File: src/rtl/input_event_scanner.sv
// input_event_scanner: button debounce, quadrature decode and FWFT event queue
// for the I2C slave user-input board.
module input_event_scanner #(
  parameter int NUM_BTNS        = 4,
  parameter int DEBOUNCE_CYCLES = 350000,
  parameter int ENC_FILTER      = 0,
  parameter int QUAD_X4         = 0,
  parameter int POS_WIDTH       = 8,
  parameter int FIFO_DEPTH      = 8
) (
  input  logic                 clk,
  input  logic                 reset,
  input  logic                 rotary_a,
  input  logic                 rotary_b,
  input  logic [NUM_BTNS-1:0]  btn,
  output logic [NUM_BTNS-1:0]  btn_state,
  output logic [POS_WIDTH-1:0] position,
  input  logic                 pos_clr,
  output logic                 evt_valid,
  output logic [7:0]           evt_data,
  input  logic                 evt_rd,
  output logic                 evt_overflow,
  input  logic                 ovf_clr
);

  localparam int DW = $clog2(DEBOUNCE_CYCLES + 1);
  localparam int AW = $clog2(FIFO_DEPTH);
  localparam int FW = (ENC_FILTER > 0) ? $clog2(ENC_FILTER + 1) : 1;
  localparam logic [DW-1:0] DB_LAST = DW'(DEBOUNCE_CYCLES - 1);
  localparam logic [AW:0] FULL_CNT = (AW + 1)'(FIFO_DEPTH);

  logic [NUM_BTNS-1:0] btn_s1;
  logic [NUM_BTNS-1:0] btn_s2;
  logic [1:0]          enc_s1;
  logic [1:0]          enc_s2;
  logic [1:0]          enc_cur;
  logic [1:0]          enc_prev;

  logic [DW-1:0]       db_cnt [NUM_BTNS];
  logic [NUM_BTNS-1:0] db_diff;
  logic [NUM_BTNS-1:0] db_fire;
  logic [NUM_BTNS-1:0] pend;
  logic [NUM_BTNS-1:0] svc;

  logic [1:0] idx_cur;
  logic [1:0] idx_prev;
  logic [1:0] delta;
  logic       enc_up;
  logic       enc_dn;
  logic       enc_ill;

  logic       push;
  logic [7:0] push_data;
  logic       pop;
  logic       full;
  logic       wr_en;
  logic       ovf_set;

  logic [7:0]    mem [FIFO_DEPTH];
  logic [AW-1:0] wr_ptr;
  logic [AW-1:0] rd_ptr;
  logic [AW:0]   count;

  // two-flop synchronisers on every asynchronous input
  always_ff @(posedge clk or negedge reset) begin
    if (!reset) begin
      btn_s1 <= '0;
      btn_s2 <= '0;
      enc_s1 <= '0;
      enc_s2 <= '0;
    end else begin
      btn_s1 <= btn;
      btn_s2 <= btn_s1;
      enc_s1 <= {rotary_a, rotary_b};
      enc_s2 <= enc_s1;
    end
  end

  if (ENC_FILTER > 0) begin : g_filt
    logic [1:0]    cand;
    logic [1:0]    filt;
    logic [FW-1:0] fcnt;

    // accept a new {a,b} only once it has held steady long enough
    always_ff @(posedge clk or negedge reset) begin
      if (!reset) begin
        cand <= '0;
        filt <= '0;
        fcnt <= '0;
      end else begin
        cand <= enc_s2;
        if (enc_s2 != cand || enc_s2 == filt) begin
          fcnt <= '0;
        end else if (fcnt == FW'(ENC_FILTER - 1)) begin
          filt <= enc_s2;
          fcnt <= '0;
        end else begin
          fcnt <= fcnt + FW'(1);
        end
      end
    end

    assign enc_cur = filt;
  end else begin : g_nofilt
    assign enc_cur = enc_s2;
  end

  // a button toggles on its last consecutive disagreeing cycle
  always_comb begin
    db_diff = '0;
    db_fire = '0;
    for (int i = 0; i < NUM_BTNS; i++) begin
      db_diff[i] = btn_s2[i] ^ btn_state[i];
      db_fire[i] = db_diff[i] && (db_cnt[i] == DB_LAST);
    end
  end

  // per-button debounce counters, accepted levels and pending flags
  always_ff @(posedge clk or negedge reset) begin
    if (!reset) begin
      btn_state <= '0;
      pend      <= '0;
      for (int i = 0; i < NUM_BTNS; i++) db_cnt[i] <= '0;
    end else begin
      pend <= (pend & ~svc) | db_fire;
      for (int i = 0; i < NUM_BTNS; i++) begin
        if (!db_diff[i] || db_fire[i]) begin
          db_cnt[i] <= '0;
        end else begin
          db_cnt[i] <= db_cnt[i] + DW'(1);
        end
        if (db_fire[i]) btn_state[i] <= ~btn_state[i];
      end
    end
  end

  // Gray code to cycle index: 00->0, 01->1, 11->2, 10->3
  assign idx_cur  = {enc_cur[1], ^enc_cur};
  assign idx_prev = {enc_prev[1], ^enc_prev};
  assign delta    = idx_cur - idx_prev;

  // classify the transition; x1 mode counts only on arrival at 00
  always_comb begin
    enc_up  = 1'b0;
    enc_dn  = 1'b0;
    enc_ill = 1'b0;
    unique case (1'b1)
      delta == 2'd1: enc_up  = (QUAD_X4 != 0) || (enc_prev == 2'b10);
      delta == 2'd3: enc_dn  = (QUAD_X4 != 0) || (enc_prev == 2'b01);
      delta == 2'd2: enc_ill = 1'b1;
      default: ;
    endcase
  end

  // previous encoder state and wrapping position; clear beats a step
  always_ff @(posedge clk or negedge reset) begin
    if (!reset) begin
      enc_prev <= '0;
      position <= '0;
    end else begin
      enc_prev <= enc_cur;
      if (pos_clr) begin
        position <= '0;
      end else if (enc_up) begin
        position <= position + POS_WIDTH'(1);
      end else if (enc_dn) begin
        position <= position - POS_WIDTH'(1);
      end
    end
  end

  // one push per cycle: encoder first, else lowest pending button
  always_comb begin
    push      = 1'b0;
    push_data = '0;
    svc       = '0;
    if (enc_up || enc_dn || enc_ill) begin
      push      = 1'b1;
      push_data = enc_ill ? 8'hC0 : {7'b1000000, enc_up};
    end else begin
      for (int i = NUM_BTNS - 1; i >= 0; i--) begin
        if (pend[i]) begin
          push      = 1'b1;
          push_data = {1'b0, btn_state[i], 6'(i)};
          svc       = '0;
          svc[i]    = 1'b1;
        end
      end
    end
  end

  assign pop     = evt_rd && (count != '0);
  assign full    = (count == FULL_CNT);
  assign wr_en   = push && (!full || pop);
  assign ovf_set = push && full && !pop;

  // event FIFO storage, pointers, occupancy and sticky overflow
  always_ff @(posedge clk or negedge reset) begin
    if (!reset) begin
      wr_ptr       <= '0;
      rd_ptr       <= '0;
      count        <= '0;
      evt_overflow <= 1'b0;
      for (int i = 0; i < FIFO_DEPTH; i++) mem[i] <= '0;
    end else begin
      if (wr_en) begin
        mem[wr_ptr] <= push_data;
        wr_ptr      <= wr_ptr + AW'(1);
      end
      if (pop) rd_ptr <= rd_ptr + AW'(1);
      unique case ({wr_en, pop})
        2'b10:   count <= count + (AW + 1)'(1);
        2'b01:   count <= count - (AW + 1)'(1);
        default: count <= count;
      endcase
      evt_overflow <= ovf_set || (evt_overflow && !ovf_clr);
    end
  end

  assign evt_valid = (count != '0);
  assign evt_data  = evt_valid ? mem[rd_ptr] : 8'h00;

endmodule
File: config.mk
export PLATFORM = asap7
export DESIGN_NAME = input_event_scanner
export DESIGN_NICKNAME = d
export VERILOG_FILES = /design/src/rtl/input_event_scanner.sv
export SDC_FILE = /design/constraint.sdc
export NUM_CORES = 1
export LEC_CHECK = 0
export ABC_AREA = 1
export ABC_CLOCK_PERIOD_IN_PS = 424
export BUFFER_PORTS_ARGS = -buffer_cell BUFx2_ASAP7_75t_R
export CORE_MARGIN = 1
export CORE_UTILIZATION = 45
export CORNER = TC
export CTS_CLUSTER_SIZE = 10
export DETAILED_ROUTE_END_ITERATION = 6
export GPL_ROUTABILITY_DRIVEN = 0
export PLACE_DENSITY_LB_ADDON = 0.2
export SETUP_SLACK_MARGIN = 10.0
export SLEW_MARGIN = 0
export SYNTH_ARGS = -nofsm -noshare
export SYNTH_HDL_FRONTEND = slang
export SYNTH_SLANG_ARGS = --single-unit
File: constraint.sdc
# times in ps, capacitances in fF
create_clock -name clk -period 424 [get_ports clk]
set_input_delay 42.4 -clock clk [delete_from_list [all_inputs] [get_ports clk]]
set_output_delay 42.4 -clock clk [all_outputs]
set_load 5 [all_outputs]
File: asap7_excerpts/config.mk
# Excerpt of asap7/config.mk
# The design's config.mk overrides what is set with ?=.
export DONT_USE_CELLS          = *x1p*_ASAP7* *xp*_ASAP7*
export DONT_USE_CELLS          += SDF* ICG*
export IO_PLACER_H             ?= M4
export IO_PLACER_V             ?= M5
export MIN_ROUTING_LAYER       ?= M2
export MIN_CLK_ROUTING_LAYER   ?= M4
export MAX_ROUTING_LAYER       ?= M7
File: asap7_excerpts/tech.lef
# Excerpt of asap7/lef/asap7_tech_1x_201209.lef
LAYER M1
  TYPE ROUTING ;
  DIRECTION VERTICAL ;
  PITCH 0.036 ;
  WIDTH 0.018 ;
END M1
LAYER M2
  TYPE ROUTING ;
  DIRECTION HORIZONTAL ;
  WIDTH 0.018 ;
  PITCH 0.045 0.036 ;
END M2
LAYER M3
  TYPE ROUTING ;
  DIRECTION VERTICAL ;
  PITCH 0.036 ;
  WIDTH 0.018 ;
END M3
LAYER M4
  TYPE ROUTING ;
  DIRECTION HORIZONTAL ;
  PITCH 0.048 ;
  WIDTH 0.024 ;
END M4
LAYER M5
  TYPE ROUTING ;
  DIRECTION VERTICAL ;
  PITCH 0.048 ;
  WIDTH 0.024 ;
END M5
LAYER M6
  TYPE ROUTING ;
  DIRECTION HORIZONTAL ;
  PITCH 0.064 ;
  WIDTH 0.032 ;
END M6
LAYER M7
  TYPE ROUTING ;
  DIRECTION VERTICAL ;
  PITCH 0.064 ;
  WIDTH 0.032 ;
  TYPE ROUTING ;
  DIRECTION VERTICAL ;
END M7
# Excerpt of asap7/lef/asap7sc7p5t_28_R_1x_220121a.lef
SITE asap7sc7p5t
  CLASS CORE ;
  SIZE 0.054 BY 0.270 ;
END asap7sc7p5t
File: asap7_excerpts/setRC.tcl
# Excerpt of asap7/setRC.tcl
# Resistance in kohm and capacitance in fF, per um of wire. Final timing uses extracted values instead.
set_layer_rc -layer M2 -resistance 4.62311E-02 -capacitance 1.84542E-01
set_layer_rc -layer M3 -resistance 3.63251E-02 -capacitance 1.53955E-01
set_layer_rc -layer M4 -resistance 2.03083E-02 -capacitance 1.89434E-01
set_layer_rc -layer M5 -resistance 1.93005E-02 -capacitance 1.71593E-01
set_layer_rc -layer M6 -resistance 1.18619E-02 -capacitance 1.76146E-01
set_layer_rc -layer M7 -resistance 1.25311E-02 -capacitance 1.47030E-01
set_wire_rc -signal -resistance 3.23151E-02 -capacitance 1.73323E-01
set_wire_rc -clock -resistance 5.13971E-02 -capacitance 1.44549E-01
File: asap7_excerpts/cells.lib
/* Parts of the Liberty data used for synthesis and timing (excerpt, values as in the source).
   Cells: for some kinds of gate, the type with the most instances after synthesis (run 1). Some
   cells of the worst setup path after layout (run 1) are included. Delay tables are given for some
   arcs of that path. Further tables are examples, with their first few index points only. Units and
   nominal conditions, the same in each file, are given once. Other cells, attributes and tables are
   omitted. */
/* asap7/lib/NLDM/asap7sc7p5t_AO_RVT_TT_nldm_211120.lib.gz */
library (asap7sc7p5t_AO_RVT_TT_nldm_211120) {
  delay_model : table_lookup;
  capacitive_load_unit (1,ff);
  leakage_power_unit : "1pW";
  time_unit : "1ps";
  voltage_unit : "1V";
  input_threshold_pct_fall : 50;
  input_threshold_pct_rise : 50;
  nom_temperature : 25;
  nom_voltage : 0.7;
  output_threshold_pct_fall : 50;
  output_threshold_pct_rise : 50;
  slew_lower_threshold_pct_fall : 10;
  slew_lower_threshold_pct_rise : 10;
  slew_upper_threshold_pct_fall : 90;
  slew_upper_threshold_pct_rise : 90;
  operating_conditions (PVT_0P7V_25C) {
    process : 1;
    temperature : 25;
    voltage : 0.7;
  }
  lu_table_template (delay_template_7x7_x1) {
    variable_1 : input_net_transition;
    variable_2 : total_output_net_capacitance;
  }
  cell (AOI21x1_ASAP7_75t_R) {
    area : 0.11664;
    pin (Y) {
      direction : output;
      function : "(!A1 * !B) + (!A2 * !B)";
      timing () {
        related_pin : "A2";
        timing_sense : negative_unate;
        timing_type : combinational;
        cell_rise (delay_template_7x7_x1) {
          index_1 ("5, 10, 20, 40, 80, 160, 320");
          index_2 ("0.36, 0.72, 1.44, 2.88, 5.76, 11.52, 23.04");
          values ( \
            "8.81627, 10.2534, 13.0825, 18.6841, 29.846, 52.1161, 96.6249", \
            "10.205, 11.6247, 14.4887, 20.0967, 31.2791, 53.5571, 98.0454", \
            "12.4691, 14.1163, 17.1697, 22.8172, 33.9947, 56.2696, 100.784", \
            "15.6743, 17.6764, 21.3561, 27.8388, 39.3208, 61.6117, 106.311", \
            "20.0445, 22.7222, 27.3163, 35.4464, 48.9634, 72.4076, 117.14", \
            "26.1347, 29.6034, 35.6474, 46.218, 63.007, 91.2883, 138.723", \
            "35.3782, 39.8761, 47.9934, 61.3944, 83.2175, 118.549, 175.997" \
          );
        }
      }
    }
    pin (A1) {
      direction : input;
      capacitance : 1.11252;
    }
    pin (A2) {
      direction : input;
      capacitance : 0.963289;
    }
    pin (B) {
      direction : input;
      capacitance : 1.13437;
    }
  }
}
/* asap7/lib/NLDM/asap7sc7p5t_INVBUF_RVT_TT_nldm_220122.lib.gz */
library (asap7sc7p5t_INVBUF_RVT_TT_nldm_211120) {
  cell (INVx1_ASAP7_75t_R) {
    area : 0.04374;
    leakage_power () {
      value : 51.1588;
    }
    pin (Y) {
      direction : output;
      function : "!A";
    }
    pin (A) {
      direction : input;
      capacitance : 0.619928;
    }
  }
}
/* asap7/lib/NLDM/asap7sc7p5t_SEQ_RVT_TT_nldm_220123.lib */
library (asap7sc7p5t_SEQ_RVT_TT_nldm_220123) {
  power_lut_template (passive_power_template_7x1) {
    variable_1 : input_transition_time;
  }
  cell (DFFASRHQNx1_ASAP7_75t_R) {
    area : 0.37908;
    leakage_power () {
      value : 288.555;
    }
    pin (QN) {
      direction : output;
      function : "IQN";
    }
    pin (CLK) {
      direction : input;
      capacitance : 0.462899;
      internal_power () {
        when : "(!D * !RESETN * !SETN * !QN)";
        rise_power (passive_power_template_7x1) {
          index_1 ("5, 10");
          values ( \
            "0.267014, 0.264108" \
          );
        }
      }
    }
    pin (D) {
      direction : input;
      capacitance : 0.561679;
    }
    pin (RESETN) {
      direction : input;
      capacitance : 0.73979;
    }
    pin (SETN) {
      direction : input;
      capacitance : 1.07945;
    }
    ff (IQN,IQNN) {
      clear : "!SETN";
      clocked_on : "CLK";
      next_state : "!D";
      preset : "!RESETN";
    }
  }
}
/* asap7/lib/NLDM/asap7sc7p5t_SIMPLE_RVT_TT_nldm_211120.lib.gz */
library (asap7sc7p5t_SIMPLE_RVT_TT_nldm_211120) {
  lu_table_template (delay_template_7x7_x1) {
    variable_1 : input_net_transition;
    variable_2 : total_output_net_capacitance;
  }
  power_lut_template (power_template_7x7_x1) {
    variable_1 : input_transition_time;
    variable_2 : total_output_net_capacitance;
  }
  cell (NAND2x1_ASAP7_75t_R) {
    area : 0.08748;
    leakage_power () {
      value : 91.2355;
    }
    pin (Y) {
      direction : output;
      function : "(!A) + (!B)";
      internal_power () {
        related_pin : "B";
        rise_power (power_template_7x7_x1) {
          index_1 ("5, 10, 20");
          index_2 ("0.72, 1.44");
          values ( \
            "0.193895, 0.201608", \
            "0.186267, 0.19231", \
            "0.178721, 0.183319" \
          );
        }
      }
    }
    pin (A) {
      direction : input;
      capacitance : 0.990183;
    }
    pin (B) {
      direction : input;
      capacitance : 0.990331;
    }
  }
  cell (OR3x1_ASAP7_75t_R) {
    area : 0.08748;
    pin (Y) {
      direction : output;
      function : "(A) + (B) + (C)";
      timing () {
        related_pin : "A";
        timing_sense : positive_unate;
        timing_type : combinational;
        cell_fall (delay_template_7x7_x1) {
          index_1 ("5, 10, 20, 40, 80, 160, 320");
          index_2 ("0.72, 1.44, 2.88, 5.76, 11.52, 23.04, 46.08");
          values ( \
            "25.7458, 29.3404, 35.2803, 45.5561, 64.7056, 102.143, 176.808", \
            "26.7856, 30.3813, 36.3023, 46.604, 65.7187, 103.179, 177.828", \
            "29.6559, 33.2429, 39.1567, 49.4658, 68.614, 106.062, 180.722", \
            "35.1281, 38.7962, 44.7739, 55.0552, 74.2353, 111.694, 186.353", \
            "43.2963, 47.0516, 53.1983, 63.8639, 83.2008, 120.714, 195.362", \
            "55.0486, 59.0514, 65.3853, 75.8466, 95.5756, 133.269, 208.129", \
            "72.1277, 76.5694, 83.3569, 94.335, 113.851, 151.605, 226.904" \
          );
        }
      }
    }
    pin (A) {
      direction : input;
      capacitance : 0.591509;
    }
    pin (B) {
      direction : input;
      capacitance : 0.553062;
    }
    pin (C) {
      direction : input;
      capacitance : 0.553348;
    }
  }
}
The excerpt's cells in the synthesized netlist (run 1)

Cells by type:

| cell                          | number | total area (sq um) |
|---|---|---|
| DFFASRHQNx1                   | 149    | 56.483 |
| INVx1                         | 118    | 5.161 |
| NAND2x1                       | 99     | 8.661 |
| AOI21x1                       | 22     | 2.566 |
| OR3x1                         | 18     | 1.575 |
| types not in the excerpt (32) | 417    | 45.111 |
| total                         | 823    | 119.556 |

Worst setup path after layout (run 1), arc by arc

With extracted wires. A load is pins plus wire; the timer also models wire resistance, so a delay can differ from the table's value at that load.

Kind: flip-flop to output port
Clock arrival at the launching flip-flop: 82.5 ps

Arc by arc:

| cell        | pins      | edges        | wire delay to the input (ps) | slew at the input (ps) | fanout | load (fF) | cell delay (ps) |
|---|---|---|---|---|---|---|---|
| DFFASRHQNx1 | CLK -> QN | rise -> rise | 0.0                          | 15.8                   | 12     | 9.79      | 99.2 |
| INVx2       | A -> Y    | rise -> fall | 0.8                          | 101.5                  | 15     | 11.29     | 49.8 |
| OR3x1       | A -> Y    | fall -> fall | 1.2                          | 61.9                   | 1      | 0.46      | 38.3 |
| OA211x2     | C -> Y    | fall -> fall | 0.0                          | 11.3                   | 1      | 1.12      | 38.2 |
| AOI21x1     | A2 -> Y   | fall -> rise | 0.1                          | 14.2                   | 1      | 0.76      | 12.8 |
| BUFx2       | A -> Y    | rise -> rise | 0.1                          | 20.1                   | 1      | 5.16      | 30.0 |

Arrival time: 353.5 ps
Required time: 381.6 ps
Slack: 28.1 ps

==> metrics.md, run 1 <==
| Metric | Value |
|---|---|
| Insertion delay to the later sink of the worst-skew pair | `around 86 ps` |
| Combinational share of power | `a little under a third` |
| Result of the run | `finished clean` |
| Part of the Yosys area used for sequential elements | `a little under half` |
| End of the worst register-to-register path | `count[1]` |
| Startpoint class of the critical path | `flip-flop` |
| Number of levels in the clock H-tree | `4` |
| Crit end category | `output port` |
| Average vias per placed instance | `~6.4` |
| Number of storage elements in the synthesis netlist | `roughly 150` |
| Total power consumption of the routed design | `approximately 1.2 mW` |
| Worst slack, placed | `between 60 and 70 ps` |
| Ratio of cells with drive above 1 in the final layout | `around 20%` |
| Ratio of total power to cell area | `8570 nW/µm²` |
| Count of yosys warnings during synthesis | `1` |
| Worst setup startpoint | `rd_ptr[0]` |
| Net switching power figure | `approximately 0.44 mW` |
| # setup viols final | `0` |
| CP arrival | `354 ps` |
| Total standard cell area after synthesis | `roughly 120 µm²` |
| Crit path kind | `flip-flop to output port` |
| Area growth, synth to finish | `15.3%` |
| WHS | `about 4 ps` |
| Pin count of the biggest net entering global routing | `79` |
| End of the critical path | `evt_data[7]` |
| Net count, final | `approximately 1000` |
| Share of total power in sequential cells | `between 30% and 40%` |
| CTS root buf | `BUFx4_ASAP7_75t_R` |
| DRC errors left | `0` |
| Post-route setup TNS | `0 ps` |
| Number of fillers in the final layout | `between 1000 and 1500` |
| Number of instances in the synthesized netlist | `823` |
| Final HPWL from detailed placement | `~1.4 mm` |
| Clk sinks | `~150` |
| Final Instance Area | `roughly 140 µm²` |
| Width of the chip | `approximately 18 µm` |
| Die height | `18.3 µm` |
| Total leakage power | `~91 nW` |
| CTS tree | `done` |
| GRT Overall Usage | `just over 7%` |
| Number of iterations in the first detailed-routing pass | `4` |
| Average cell area after synthesis | `0.145 µm²` |
| Number of library cell types mapped by synthesis | `37` |
| Via count | `roughly 7400` |
| Quantity of I/O buffers inserted on ports | `28` |
| Total Die Area | `about 330 µm²` |
| I/O Pins | `33` |
| Clock power frac | `31.9%` |
| Clock buffers created by TritonCTS | `17` |
| Number of DRC markers in iteration 0 | `~120` |
| Starting utilization of the core area | `roughly 45%` |
| Sequential standard cell area | `about 56 µm²` |
| Clock period minus final worst setup slack | `roughly 400 ps` |
| Clock input transition at the sequential cells of the worst setup and hold paths | `roughly 18 ps` |
| Maximum operating frequency | `about 2.5 GHz` |
| Final hold violations | `0` |
| Slack of the critical path | `approximately 28 ps` |
| Number of pins with negative max-slew slack in the final report | `0` |
| First-pass GRT wire length | `about 3.2 mm` |
| Internal power | `about 0.74 mW` |
| Max rail drop VDD | `around 7600 µV` |
| Avg WL per Cell | `1.62 µm` |
| Unrepaired setup endpoints after global routing | `false` |
| Worst R2R Start | `enc_prev[1]` |
| Switching share of total power | `a little under two fifths` |
| Final worst clock skew | `8.63 ps` |
| Dpl cell area | `approximately 130 µm²` |
| Final antenna-violating net count | `0` |
| Worst-case reg-to-reg path depth | `8` |
| Grt total ovfl | `0` |
| WL final | `about 1.9 mm` |
| Setup slack on the worst flop-to-flop path | `65 ps` |
| Remaining max-slew budget at the tightest pin | `between 30% and 40%` |
| Number of placement rows | `60` |
| Max-capacitance violation count | `0` |
| Hold WC Path Type | `input port to asynchronous set/reset pin` |
| Number of buffers on the longest clock path | `2` |
| Diode insertion count for antenna repair | `0` |
| Fin crit share | `just over 90%` |
| Multi-input combinational cell area | `between 50 and 60 µm²` |
| Req. time, crit path | `about 380 ps` |
| Critical path peak fanout | `15` |
| Floorplan core area | `between 200 and 300 µm²` |
| Slew at the pin closest to its max-slew limit | `214 ps` |
| Vias in the first global route | `between 6000 and 7000` |
[layer usage]
metal	up-vias	part of all wire, %	routed length, µm	global-route usage, %
M7	-	0	0	0
M6	0	0	0	0
M5	0	1.6	30	1.45
M4	33	5.3	100	1.78
M3	245	49	927	14.0
M2	4220	44	829	17.9
M1	2915	-	-	-
[layout make-up]
cell class	count	share of cell area [%]
Multi-Input combinational cell	535	40.9
Tie cell	153	4.86
Sequential cell	149	41.0
Clock buffer	22	3.00
Inverter	121	3.90
Clock inverter	10	0.635
Timing Repair Buffer	57	3.20
Tap cell	120	2.54
[cell families (layout without fill, tap and decap cells)]
logic type	after synthesis	after routing	share of synthesized area [%]
adders and majority gates	2	2	0.341
DFF	149	149	47.2
and+or+nand+nor	346	346	28.2
other	2	153	0.0732
xor gates and xnor gates	37	37	4.96
buffers and inverters	137	210	5.56
AOI/OAI and AO/OA	150	150	13.6
[placed cells by master (no fill, tap or decap), types with 5 or more instances in the layout]
cell	n
NAND2x2_ASAP7_75t_R	7
INVx3_ASAP7_75t_R	6
DFFASRHQNx1_ASAP7_75t_R	149
BUFx3_ASAP7_75t_R	5
AND3x1_ASAP7_75t_R	54
NOR2x2_ASAP7_75t_R	9
BUFx10_ASAP7_75t_R	16
AOI21x1_ASAP7_75t_R	22
XOR2x2_ASAP7_75t_R	33
OR3x1_ASAP7_75t_R	18
AND2x2_ASAP7_75t_R	35
AO21x1_ASAP7_75t_R	44
OAI21x1_ASAP7_75t_R	54
NOR3x1_ASAP7_75t_R	13
NAND2x1_ASAP7_75t_R	99
INVx1_ASAP7_75t_R	117
NAND3x1_ASAP7_75t_R	8
AO32x1_ASAP7_75t_R	7
OR2x2_ASAP7_75t_R	5
NOR2x1_ASAP7_75t_R	72
OA21x2_ASAP7_75t_R	14
TIEHIx1_ASAP7_75t_R	149
AND4x1_ASAP7_75t_R	11
BUFx2_ASAP7_75t_R	50
[what timing repair did]
action                     4_1_cts  5_1_grt
setup buffers                    0        3
pin swaps                        0        0
hold endpoints to repair        28        0
gates resized for setup          1        0
setup endpoints to repair        4        2
hold buffers                    22        0
[Yosys cell counts]
cell	count	area share, %
AO21x1_ASAP7_75t_R	44	3.2
INVx1_ASAP7_75t_R	118	4.3
OR3x1_ASAP7_75t_R	18	1.3
NAND3x1_ASAP7_75t_R	8	1.1
OR3x2_ASAP7_75t_R	1	0.085
FAx1_ASAP7_75t_R	2	0.34
NOR3x1_ASAP7_75t_R	13	1.7
AOI21x1_ASAP7_75t_R	22	2.1
INVx3_ASAP7_75t_R	2	0.12
NAND2x2_ASAP7_75t_R	7	0.85
BUFx6f_ASAP7_75t_R	1	0.12
DFFASRHQNx1_ASAP7_75t_R	149	47
AND3x1_ASAP7_75t_R	54	4.0
OR4x1_ASAP7_75t_R	4	0.34
OAI21x1_ASAP7_75t_R	54	5.3
AO32x1_ASAP7_75t_R	7	0.68
TIELOx1_ASAP7_75t_R	1	0.037
NAND3x2_ASAP7_75t_R	2	0.49
NAND2x1_ASAP7_75t_R	99	7.2
NOR2x2_ASAP7_75t_R	9	1.1
AO31x2_ASAP7_75t_R	1	0.20
AO22x1_ASAP7_75t_R	2	0.22
AOI211x1_ASAP7_75t_R	2	0.29
XOR2x2_ASAP7_75t_R	33	4.4
TIEHIx1_ASAP7_75t_R	1	0.037
BUFx3_ASAP7_75t_R	3	0.22
OR2x2_ASAP7_75t_R	5	0.37
AND2x2_ASAP7_75t_R	35	2.6
BUFx2_ASAP7_75t_R	12	0.73
AND2x4_ASAP7_75t_R	4	0.49
OA21x2_ASAP7_75t_R	14	1.2
INVx2_ASAP7_75t_R	1	0.049
AND5x1_ASAP7_75t_R	4	0.39
XNOR2x2_ASAP7_75t_R	4	0.54
AND4x1_ASAP7_75t_R	11	0.94
NOR2x1_ASAP7_75t_R	72	5.3
OA211x2_ASAP7_75t_R	4	0.39
[stage by stage]
step	utilization (%)	std cells
2_1_floorplan	-	974
3_3_place_gp	49.7	1110
3_5_place_dp	49.7	1110
4_1_cts	52.2	1164
5_1_grt	52.3	1167
6_report	52.3	1167
[sequential cells by signal (all words and copies together) (netlist names)]
register / flops
enc_s1: 2
wr_ptr: 3
db_cnt: 76
evt_overflow: 1
rd_ptr: 3
btn_s2: 4
btn_s1: 4
position: 8
enc_prev: 2
pend: 4
mem: 32
count: 4
enc_cur: 2
btn_state: 4
[worst max-delay path, cell delays in order (launching register included)]
cell and delay [ps]:
DFFASRHQNx1_ASAP7_75t_R 99, INVx2_ASAP7_75t_R 50, OR3x1_ASAP7_75t_R 38, OA211x2_ASAP7_75t_R 38
AOI21x1_ASAP7_75t_R 13, BUFx2_ASAP7_75t_R 30
[worst min-delay path by stage]
stage	start	endpoint	slack, ps
floorplan	reset	btn_s1[0]	21
global placement	btn_s1[0]	btn_s2[0]	47
detailed placement	btn_s1[0]	btn_s2[0]	47
CTS	pos_clr	position[0]	3
global route	rotary_b	enc_s1[0]	3
finish	reset	mem[6]	4
[power groups by stage]
stage,clock network (mW),logic [mW],registers (mW)
floorplan,0,0.321,0.428
global placement,0,0.354,0.448
detailed placement,0,0.356,0.448
CTS,0.384,0.360,0.442
global route,0.396,0.388,0.442
finish,0.377,0.367,0.437
Note: power is estimated with default switching activity, not from simulation.
==> run 2: changes to the inputs <==
--- a/config.mk
+++ b/config.mk
@@ -6,11 +6,12 @@
 export NUM_CORES = 1
 export LEC_CHECK = 0
 export ABC_AREA = 1
-export ABC_CLOCK_PERIOD_IN_PS = 424
+export ABC_CLOCK_PERIOD_IN_PS = 445
 export BUFFER_PORTS_ARGS = -buffer_cell BUFx2_ASAP7_75t_R
 export CORE_MARGIN = 1
 export CORE_UTILIZATION = 45
 export CORNER = TC
+export CTS_BUF_LIST = BUFx8_ASAP7_75t_R
 export CTS_CLUSTER_SIZE = 10
 export DETAILED_ROUTE_END_ITERATION = 6
 export GPL_ROUTABILITY_DRIVEN = 0
==> constraint.sdc (replaced) <==
# times in ps, capacitances in fF
create_clock -name clk -period 445 [get_ports clk]
set_input_delay 44.5 -clock clk [delete_from_list [all_inputs] [get_ports clk]]
set_output_delay 44.5 -clock clk [all_outputs]
set_load 5 [all_outputs]
==> run 2 against run 1 <==
Compared with the run above:
- the flow now finishes with violations (hold timing, slew limit)
- global-route usage is 0.084 points higher
- via count is 0.74% lower
- sequential share of layout area is 0.58 points higher
- worst hold slack worse by 18 ps
- register-to-register slack better by 25 ps
- cell count is 1.2% lower
- non-clock buffer count is 11 lower
- largest cell class unchanged
- clock power is 22% lower
- final area is 1.4% lower
- largest power group unchanged
- die area stayed put
- sequential power is 5.0% lower
- clock skew is 1.9 ps lower
==> metrics.md, run 2 (synthesis gave the netlist of run 1 again) <==
| Metric | Value |
|---|---|
| Max rail drop VDD | `~7100 µV` |
| CTS tree | `done` |
| Pin count of the biggest net entering global routing | `86` |
| Worst setup startpoint | `rd_ptr[1]` |
| Number of iterations in the first detailed-routing pass | `4` |
| Number of placement rows | `60` |
| Internal power | `between 0.6 and 0.7 mW` |
| Insertion delay to the later sink of the worst-skew pair | `around 65 ps` |
| Kind of cell adding the most delay to the critical path | `compound AO/OA/AOI/OAI gates` |
| Largest registers | `db_cnt: 76 flops, mem: 32 flops, position: 8 flops` |
| CP arrival | `348 ps` |
| Max-capacitance violation count | `0` |
| Hold Buf Count CTS | `13` |
| Via count | `between 7000 and 8000` |
| Combinational share of power | `between 30% and 40%` |
| Number of DRC markers in iteration 0 | `between 100 and 150` |
| Post-CTS sizing | `0` |
| Slew at the pin closest to its max-slew limit | `approximately 350 ps` |
| First-pass GRT wire length | `~3.2 mm` |
| # setup viols final | `0` |
| Worst R2R Start | `enc_prev[1]` |
| Total power consumption of the routed design | `~1.1 mW` |
| Unrepaired setup endpoints after global routing | `false` |
| Diode insertion count for antenna repair | `0` |
| CTS root buf | `BUFx8_ASAP7_75t_R` |
| Count of buffering cells on the critical path with inverters included | `2` |
| Req. time, crit path | `between 400 and 500 ps` |
| Hold WC Path Type | `input port to asynchronous set/reset pin` |
| Logic depth of the worst setup path including buffers | `6` |
| Ratio of total power to cell area | `approximately 7800 nW/µm²` |
| Maximum operating frequency | `roughly 2.5 GHz` |
| Net count, final | `1036` |
| Crit path kind | `flip-flop to output port` |
| End of the worst register-to-register path | `count[1]` |
| Startpoint class of the critical path | `flip-flop` |
| Share of total power in sequential cells | `between 30% and 40%` |
| GRT Overall Usage | `7.22%` |
| Register ranked first by flip-flop count | `db_cnt` |
| Total Die Area | `335 µm²` |
| Final cell utilization of the core | `between 50 and 60%` |
| Cell type with the highest occurrence count on the critical path | `AO21x1_ASAP7_75t_R` |
| Number of fillers in the final layout | `~1400` |
| Final HPWL from detailed placement | `roughly 1.4 mm` |
| Avg WL per Cell | `1.66 µm` |
| Final antenna-violating net count | `0` |
| DRC errors left | `0` |
| Postcts setup bufs | `0` |
| Vias in the first global route | `6873` |
| WL final | `between 1.5 and 2 mm` |
| Area growth, synth to finish | `13.6%` |
| Clk sinks | `between 100 and 150` |
| Critical path peak fanout | `10` |
| Quantity of I/O buffers inserted on ports | `28` |
| Result of the run | `finished, violations left` |
| Clock period minus final worst setup slack | `slightly below 400 ps` |
| Width of the chip | `between 15 and 20 µm` |
| Worst-case reg-to-reg path depth | `8` |
| Final hold violations | `4` |
| Violations in the final reports | `hold timing, slew limit` |
| Total leakage power | `slightly below 90 nW` |
| Final worst clock skew | `roughly 6.8 ps` |
| Slowest stage cell on the critical path | `DFFASRHQNx1_ASAP7_75t_R` |
| Crit end category | `output port` |
| Remaining max-slew budget at the tightest pin | `-8.41%` |
| Setup slack on the worst flop-to-flop path | `roughly 90 ps` |
| Ratio of cells with drive above 1 in the final layout | `between 10% and 20%` |
| Average vias per placed instance | `between 6 and 7` |
| Grt total ovfl | `0` |
| End of the critical path | `evt_data[7]` |
| Number of levels in the clock H-tree | `4` |
| Number of buffers on the longest clock path | `2` |
| Post-route setup TNS | `0 ps` |
| List of cells traversed by the critical path | `INVx1, AO21x1, AO21x1, AO32x1, AOI21x1, BUFx2` |
| Number of pins with negative max-slew slack in the final report | `34` |
| Most frequent cells in the layout | `DFFASRHQNx1_ASAP7_75t_R (149), TIEHIx1_ASAP7_75t_R (149), INVx1_ASAP7_75t_R (119)` |
| Critical Path Max Stage Delay | `between 90 and 100 ps` |
| I/O Pins | `33` |
| Fin crit share | `88.3%` |
| Starting utilization of the core area | `between 40% and 50%` |
| Clock power frac | `between 20% and 30%` |
| Largest register FFs | `76` |
| Switching share of total power | `a little under 40%` |
| Net switching power figure | `around 0.4 mW` |
| Die height | `between 15 and 20 µm` |
| Clock buffers created by TritonCTS | `17` |
| Clock input transition at the sequential cells of the worst setup and hold paths | `~18 ps` |
| Floorplan core area | `~260 µm²` |
| WHS | `-14.3 ps` |
-- run 2: cell types whose count changed in the layout (fill, tap and decap cells not counted) --
cell / delta
BUFx10_ASAP7_75t_R: -16
BUFx2_ASAP7_75t_R: -10
BUFx3_ASAP7_75t_R: -2
BUFx4_ASAP7_75t_R: -1
BUFx8_ASAP7_75t_R: +14
INVx1_ASAP7_75t_R: +2
INVx2_ASAP7_75t_R: +3
INVx4_ASAP7_75t_R: -3
INVx6_ASAP7_75t_R: -1
-- run 2: cell type report --
class | instances | area, µm² | share of cell area, %
Clock buffer | 18 | 3.15 | 2.32
Clock inverter | 11 | 0.773 | 0.569
Inverter | 121 | 5.37 | 3.95
Multi-Input combinational cell | 535 | 56.3 | 41.5
Sequential cell | 149 | 56.5 | 41.6
Tap cell | 120 | 3.50 | 2.58
Tie cell | 153 | 6.69 | 4.93
Timing Repair Buffer | 46 | 3.57 | 2.63
-- run 2: worst register-to-register path, stage by stage (launching register included) --
cell and delay, ps:
DFFASRHQNx1_ASAP7_75t_R 78, INVx2_ASAP7_75t_R 19, NAND2x2_ASAP7_75t_R 15, AO21x1_ASAP7_75t_R 48, NAND3x2_ASAP7_75t_R 38, NOR2x1_ASAP7_75t_R 33, FAx1_ASAP7_75t_R 65, NAND2x1_ASAP7_75t_R 20
OA21x2_ASAP7_75t_R 23
-- run 2: how the worst min path moves through the flow --
stage               from            to  slack [ps]
6_report           reset        mem[7]         -14
5_1_grt          ovf_clr  evt_overflow           1
4_1_cts          ovf_clr  evt_overflow           4
3_5_place_dp   btn_s1[0]     btn_s2[0]          47
3_3_place_gp   btn_s1[0]     btn_s2[0]          47
2_1_floorplan      reset     btn_s1[0]          23
-- run 2: power by group through the flow --
| stage | Clock [mW] | Combinational, mW | Sequential, mW |
|---|---|---|---|
| after global routing | 0.308 | 0.366 | 0.420 |
| after global placement | 0 | 0.345 | 0.422 |
| after detailed placement | 0 | 0.347 | 0.422 |
| after floorplan | 0 | 0.306 | 0.408 |
| final | 0.293 | 0.347 | 0.415 |
| after CTS | 0.297 | 0.349 | 0.416 |
-- run 2: stage by stage --
stage	hold slack (ps)	cells	setup WS (ps)	cell area (µm²)
finish	-14.3	1153	52.2	136
global placement	46.9	1111	94.2	131
floorplan	23.3	974	118	126
global route	0.959	1153	38.8	136
detailed placement	47.0	1111	89.9	131
CTS	3.56	1153	53.4	136
-- run 2: routing by layer --
metal | share of wire (%) | wire, µm | vias to the layer above | global-route usage (%)
M2 | 43 | 829 | 4198 | 18.0
M1 | - | - | 2890 | -
M4 | 6.5 | 124 | 33 | 2.28
M3 | 49 | 938 | 237 | 13.9
M5 | 1.3 | 24 | 0 | 1.38
M7 | 0 | 0 | - | 0
M6 | 0 | 0 | 0 | 0
==> run 3: changes to the inputs <==
--- a/config.mk
+++ b/config.mk
@@ -7,13 +7,13 @@
 export LEC_CHECK = 0
 export ABC_AREA = 1
 export ABC_CLOCK_PERIOD_IN_PS = 445
-export BUFFER_PORTS_ARGS = -buffer_cell BUFx2_ASAP7_75t_R
-export CORE_MARGIN = 1
+export CORE_MARGIN = 0.5
 export CORE_UTILIZATION = 45
 export CORNER = TC
 export CTS_BUF_LIST = BUFx8_ASAP7_75t_R
 export CTS_CLUSTER_SIZE = 10
 export DETAILED_ROUTE_END_ITERATION = 6
+export DONT_BUFFER_PORTS = 1
 export GPL_ROUTABILITY_DRIVEN = 0
 export PLACE_DENSITY_LB_ADDON = 0.2
 export SETUP_SLACK_MARGIN = 10.0
==> run 3 against run 2 <==
Compared with the run above:
- the run still ends with hold timing, slew limit unresolved
- power up 1.2%
- critical path type unchanged
- clock skew fell by 1.9 ps
- clock-buffer cell count increased by 1
- cell count down 1.6%
- register-to-register slack about the same
- flip-flop and latch count unchanged
==> metrics.md, run 3 (synthesis gave the netlist of run 1 again) <==
| Metric | Value |
|---|---|
| Total leakage power | `roughly 87 nW` |
| CTS root buf | `BUFx8_ASAP7_75t_R` |
| Combinational share of power | `between 30% and 40%` |
| GRT M4 Usage | `2.39%` |
| Number of buffers on the longest clock path | `2` |
| First-pass GRT wire length | `~3.1 mm` |
| Via count | `roughly 7400` |
| Internal power | `~0.65 mW` |
| Max rail drop VDD | `about 6300 µV` |
| DRC errors left | `0` |
| Pin count of the biggest net entering global routing | `150` |
| Unrepaired setup endpoints after global routing | `false` |
| Result of the run | `finished, violations left` |
| Register ranked first by flip-flop count | `db_cnt` |
| Switching share of total power | `between 30% and 40%` |
| Sum of M4 wire segment lengths after detailed routing | `roughly 150 µm` |
| Remaining max-slew budget at the tightest pin | `-27.8%` |
| Violations in the final reports | `hold timing, slew limit` |
| Largest register FFs | `76` |
| Quantity of I/O buffers inserted on ports | `0` |
| Number of iterations in the first detailed-routing pass | `4` |
| Clock power frac | `30.1%` |
| Most utilized layer in the global route result | `M2` |
| Average vias per placed instance | `between 6 and 7` |
| M3 global-route usage | `~16%` |
| Final antenna-violating net count | `0` |
| Net switching power figure | `0.416 mW` |
| Clk sinks | `about 150` |
| Share of total power in sequential cells | `between 30% and 40%` |
| Clock buffers created by TritonCTS | `17` |
| Largest registers | `db_cnt: 76 flops, mem: 32 flops, position: 8 flops` |
| GRT Overall Usage | `7.98%` |
| Clock input transition at the sequential cells of the worst setup and hold paths | `between 15 and 20 ps` |
| Crit path kind | `flip-flop to output port` |
| Net count, final | `just over 1000` |
| CP arrival | `between 300 and 400 ps` |
| Insertion delay to the later sink of the worst-skew pair | `approximately 64 ps` |
| Number of DRC markers in iteration 0 | `117` |
| M2 routing resource usage after global routing | `approximately a fifth` |
| Hold Buf Count CTS | `21` |
| # setup viols final | `0` |
| M2 wire length | `768 µm` |
| Hold WC Path Type | `input port to asynchronous set/reset pin` |
| Vias in the first global route | `about 6600` |
| Floorplan core area | `about 260 µm²` |
| Ratio of total power to cell area | `just under 8000 nW/µm²` |
| Final Instance Area | `roughly 140 µm²` |
| Width of the chip | `between 15 and 20 µm` |
| Total Die Area | `~300 µm²` |
| Most frequent cells in the layout | `DFFASRHQNx1_ASAP7_75t_R (149), TIEHIx1_ASAP7_75t_R (149), INVx1_ASAP7_75t_R (118)` |
| Diode insertion count for antenna repair | `0` |
| Avg WL per Cell | `1.66 µm` |
| Post-route setup TNS | `0 ps` |
| WL final | `1.88 mm` |
| Slew at the pin closest to its max-slew limit | `slightly above 400 ps` |
| Fin crit share | `85.4%` |
| WHS | `-21.5 ps` |
| I/O Pins | `33` |
| Number of placement rows | `60` |
| Dpl cell area | `129 µm²` |
| Req. time, crit path | `401 ps` |
| Starting utilization of the core area | `45.4%` |
| CTS tree | `done` |
| Ratio of cells with drive above 1 in the final layout | `17.6%` |
| Maximum operating frequency | `2.63 GHz` |
| Clock period minus final worst setup slack | `approximately 380 ps` |
| Detailed-routed wire length on M3 | `about 930 µm` |
| Final cell utilization of the core | `between 50 and 60%` |
| Critical path peak fanout | `10` |
| Startpoint class of the critical path | `flip-flop` |
| Final worst clock skew | `a little under 5 ps` |
| Final HPWL from detailed placement | `~1.3 mm` |
| Die height | `between 15 and 20 µm` |
| Postcts setup bufs | `0` |
| Final hold violations | `9` |
| Number of pins with negative max-slew slack in the final report | `52` |
| Max-capacitance violation count | `0` |
| Number of levels in the clock H-tree | `4` |
| Grt total ovfl | `0` |
| Area growth, synth to finish | `13.1%` |
| Crit end category | `output port` |
## run 3: cell count changes in the layout (fill, tap and decap cells not counted)
cell,before,now
INVx3_ASAP7_75t_R,6,5
CKINVDCx5p33_ASAP7_75t_R,0,2
INVx6_ASAP7_75t_R,0,3
INVx1_ASAP7_75t_R,119,118
INVx5_ASAP7_75t_R,2,1
BUFx6f_ASAP7_75t_R,2,0
BUFx4_ASAP7_75t_R,1,0
INVx2_ASAP7_75t_R,5,3
BUFx2_ASAP7_75t_R,40,20
BUFx8_ASAP7_75t_R,18,20
INVx4_ASAP7_75t_R,0,2
## run 3: layout make-up
cell class / instances / area, µm²
clock buffer: 19 / 3.32
clock inverter: 13 / 1.60
fill: 1410 / 128
inverter: 121 / 5.37
multi-input combinational: 535 / 56.3
sequential: 149 / 56.5
tap: 120 / 3.50
tie: 153 / 6.69
timing repair buffer: 24 / 1.90
## run 3: through the flow
stage	total power, mW	setup slack [ps]	cells
3_5_place_dp	0.745	92.1	1081
6_report	1.07	65.1	1134
5_1_grt	1.10	51.5	1134
2_1_floorplan	0.714	118	974
3_3_place_gp	0.743	94.9	1081
4_1_cts	1.08	64.8	1134
## run 3: path summary, 6_finish.rpt
check / from / end / slack, ps / depth (start not counted)
max: rd_ptr[1] / evt_data[1] / 65 / 5
max reg2reg: enc_prev[1] / count[1] / 90 / 8
min: reset / db_cnt[54] / -22 / 1
max in group asynchronous: reset / db_cnt[65] / 323 / 1
min reg2reg: btn_s1[1] / btn_s2[1] / 46 / 1
min in group clk: ovf_clr / evt_overflow / 6 / 3
## run 3: power groups by stage
stage          Clock (mW)  Combinational (mW)  Sequential [mW]
3_3_place_gp            0               0.320            0.422
2_1_floorplan           0               0.306            0.408
3_5_place_dp            0               0.322            0.423
6_report            0.321               0.332            0.415
4_1_cts             0.327               0.334            0.415
5_1_grt             0.337               0.349            0.419
## run 3: worst max-delay path: stages (launching register included)
cell and delay, ps:
DFFASRHQNx1_ASAP7_75t_R 94, INVx1_ASAP7_75t_R 48, AO21x1_ASAP7_75t_R 32, AO21x1_ASAP7_75t_R 25, OA211x2_ASAP7_75t_R 38, NOR2x1_ASAP7_75t_R 30
## run 3: routing by layer
metal | share of wire [%] | vias up
M7 | 0 | -
M6 | 0 | 0
M2 | 41 | 4183
M5 | 1.6 | 0
M4 | 7.9 | 39
M3 | 50 | 280
M1 | - | 2851
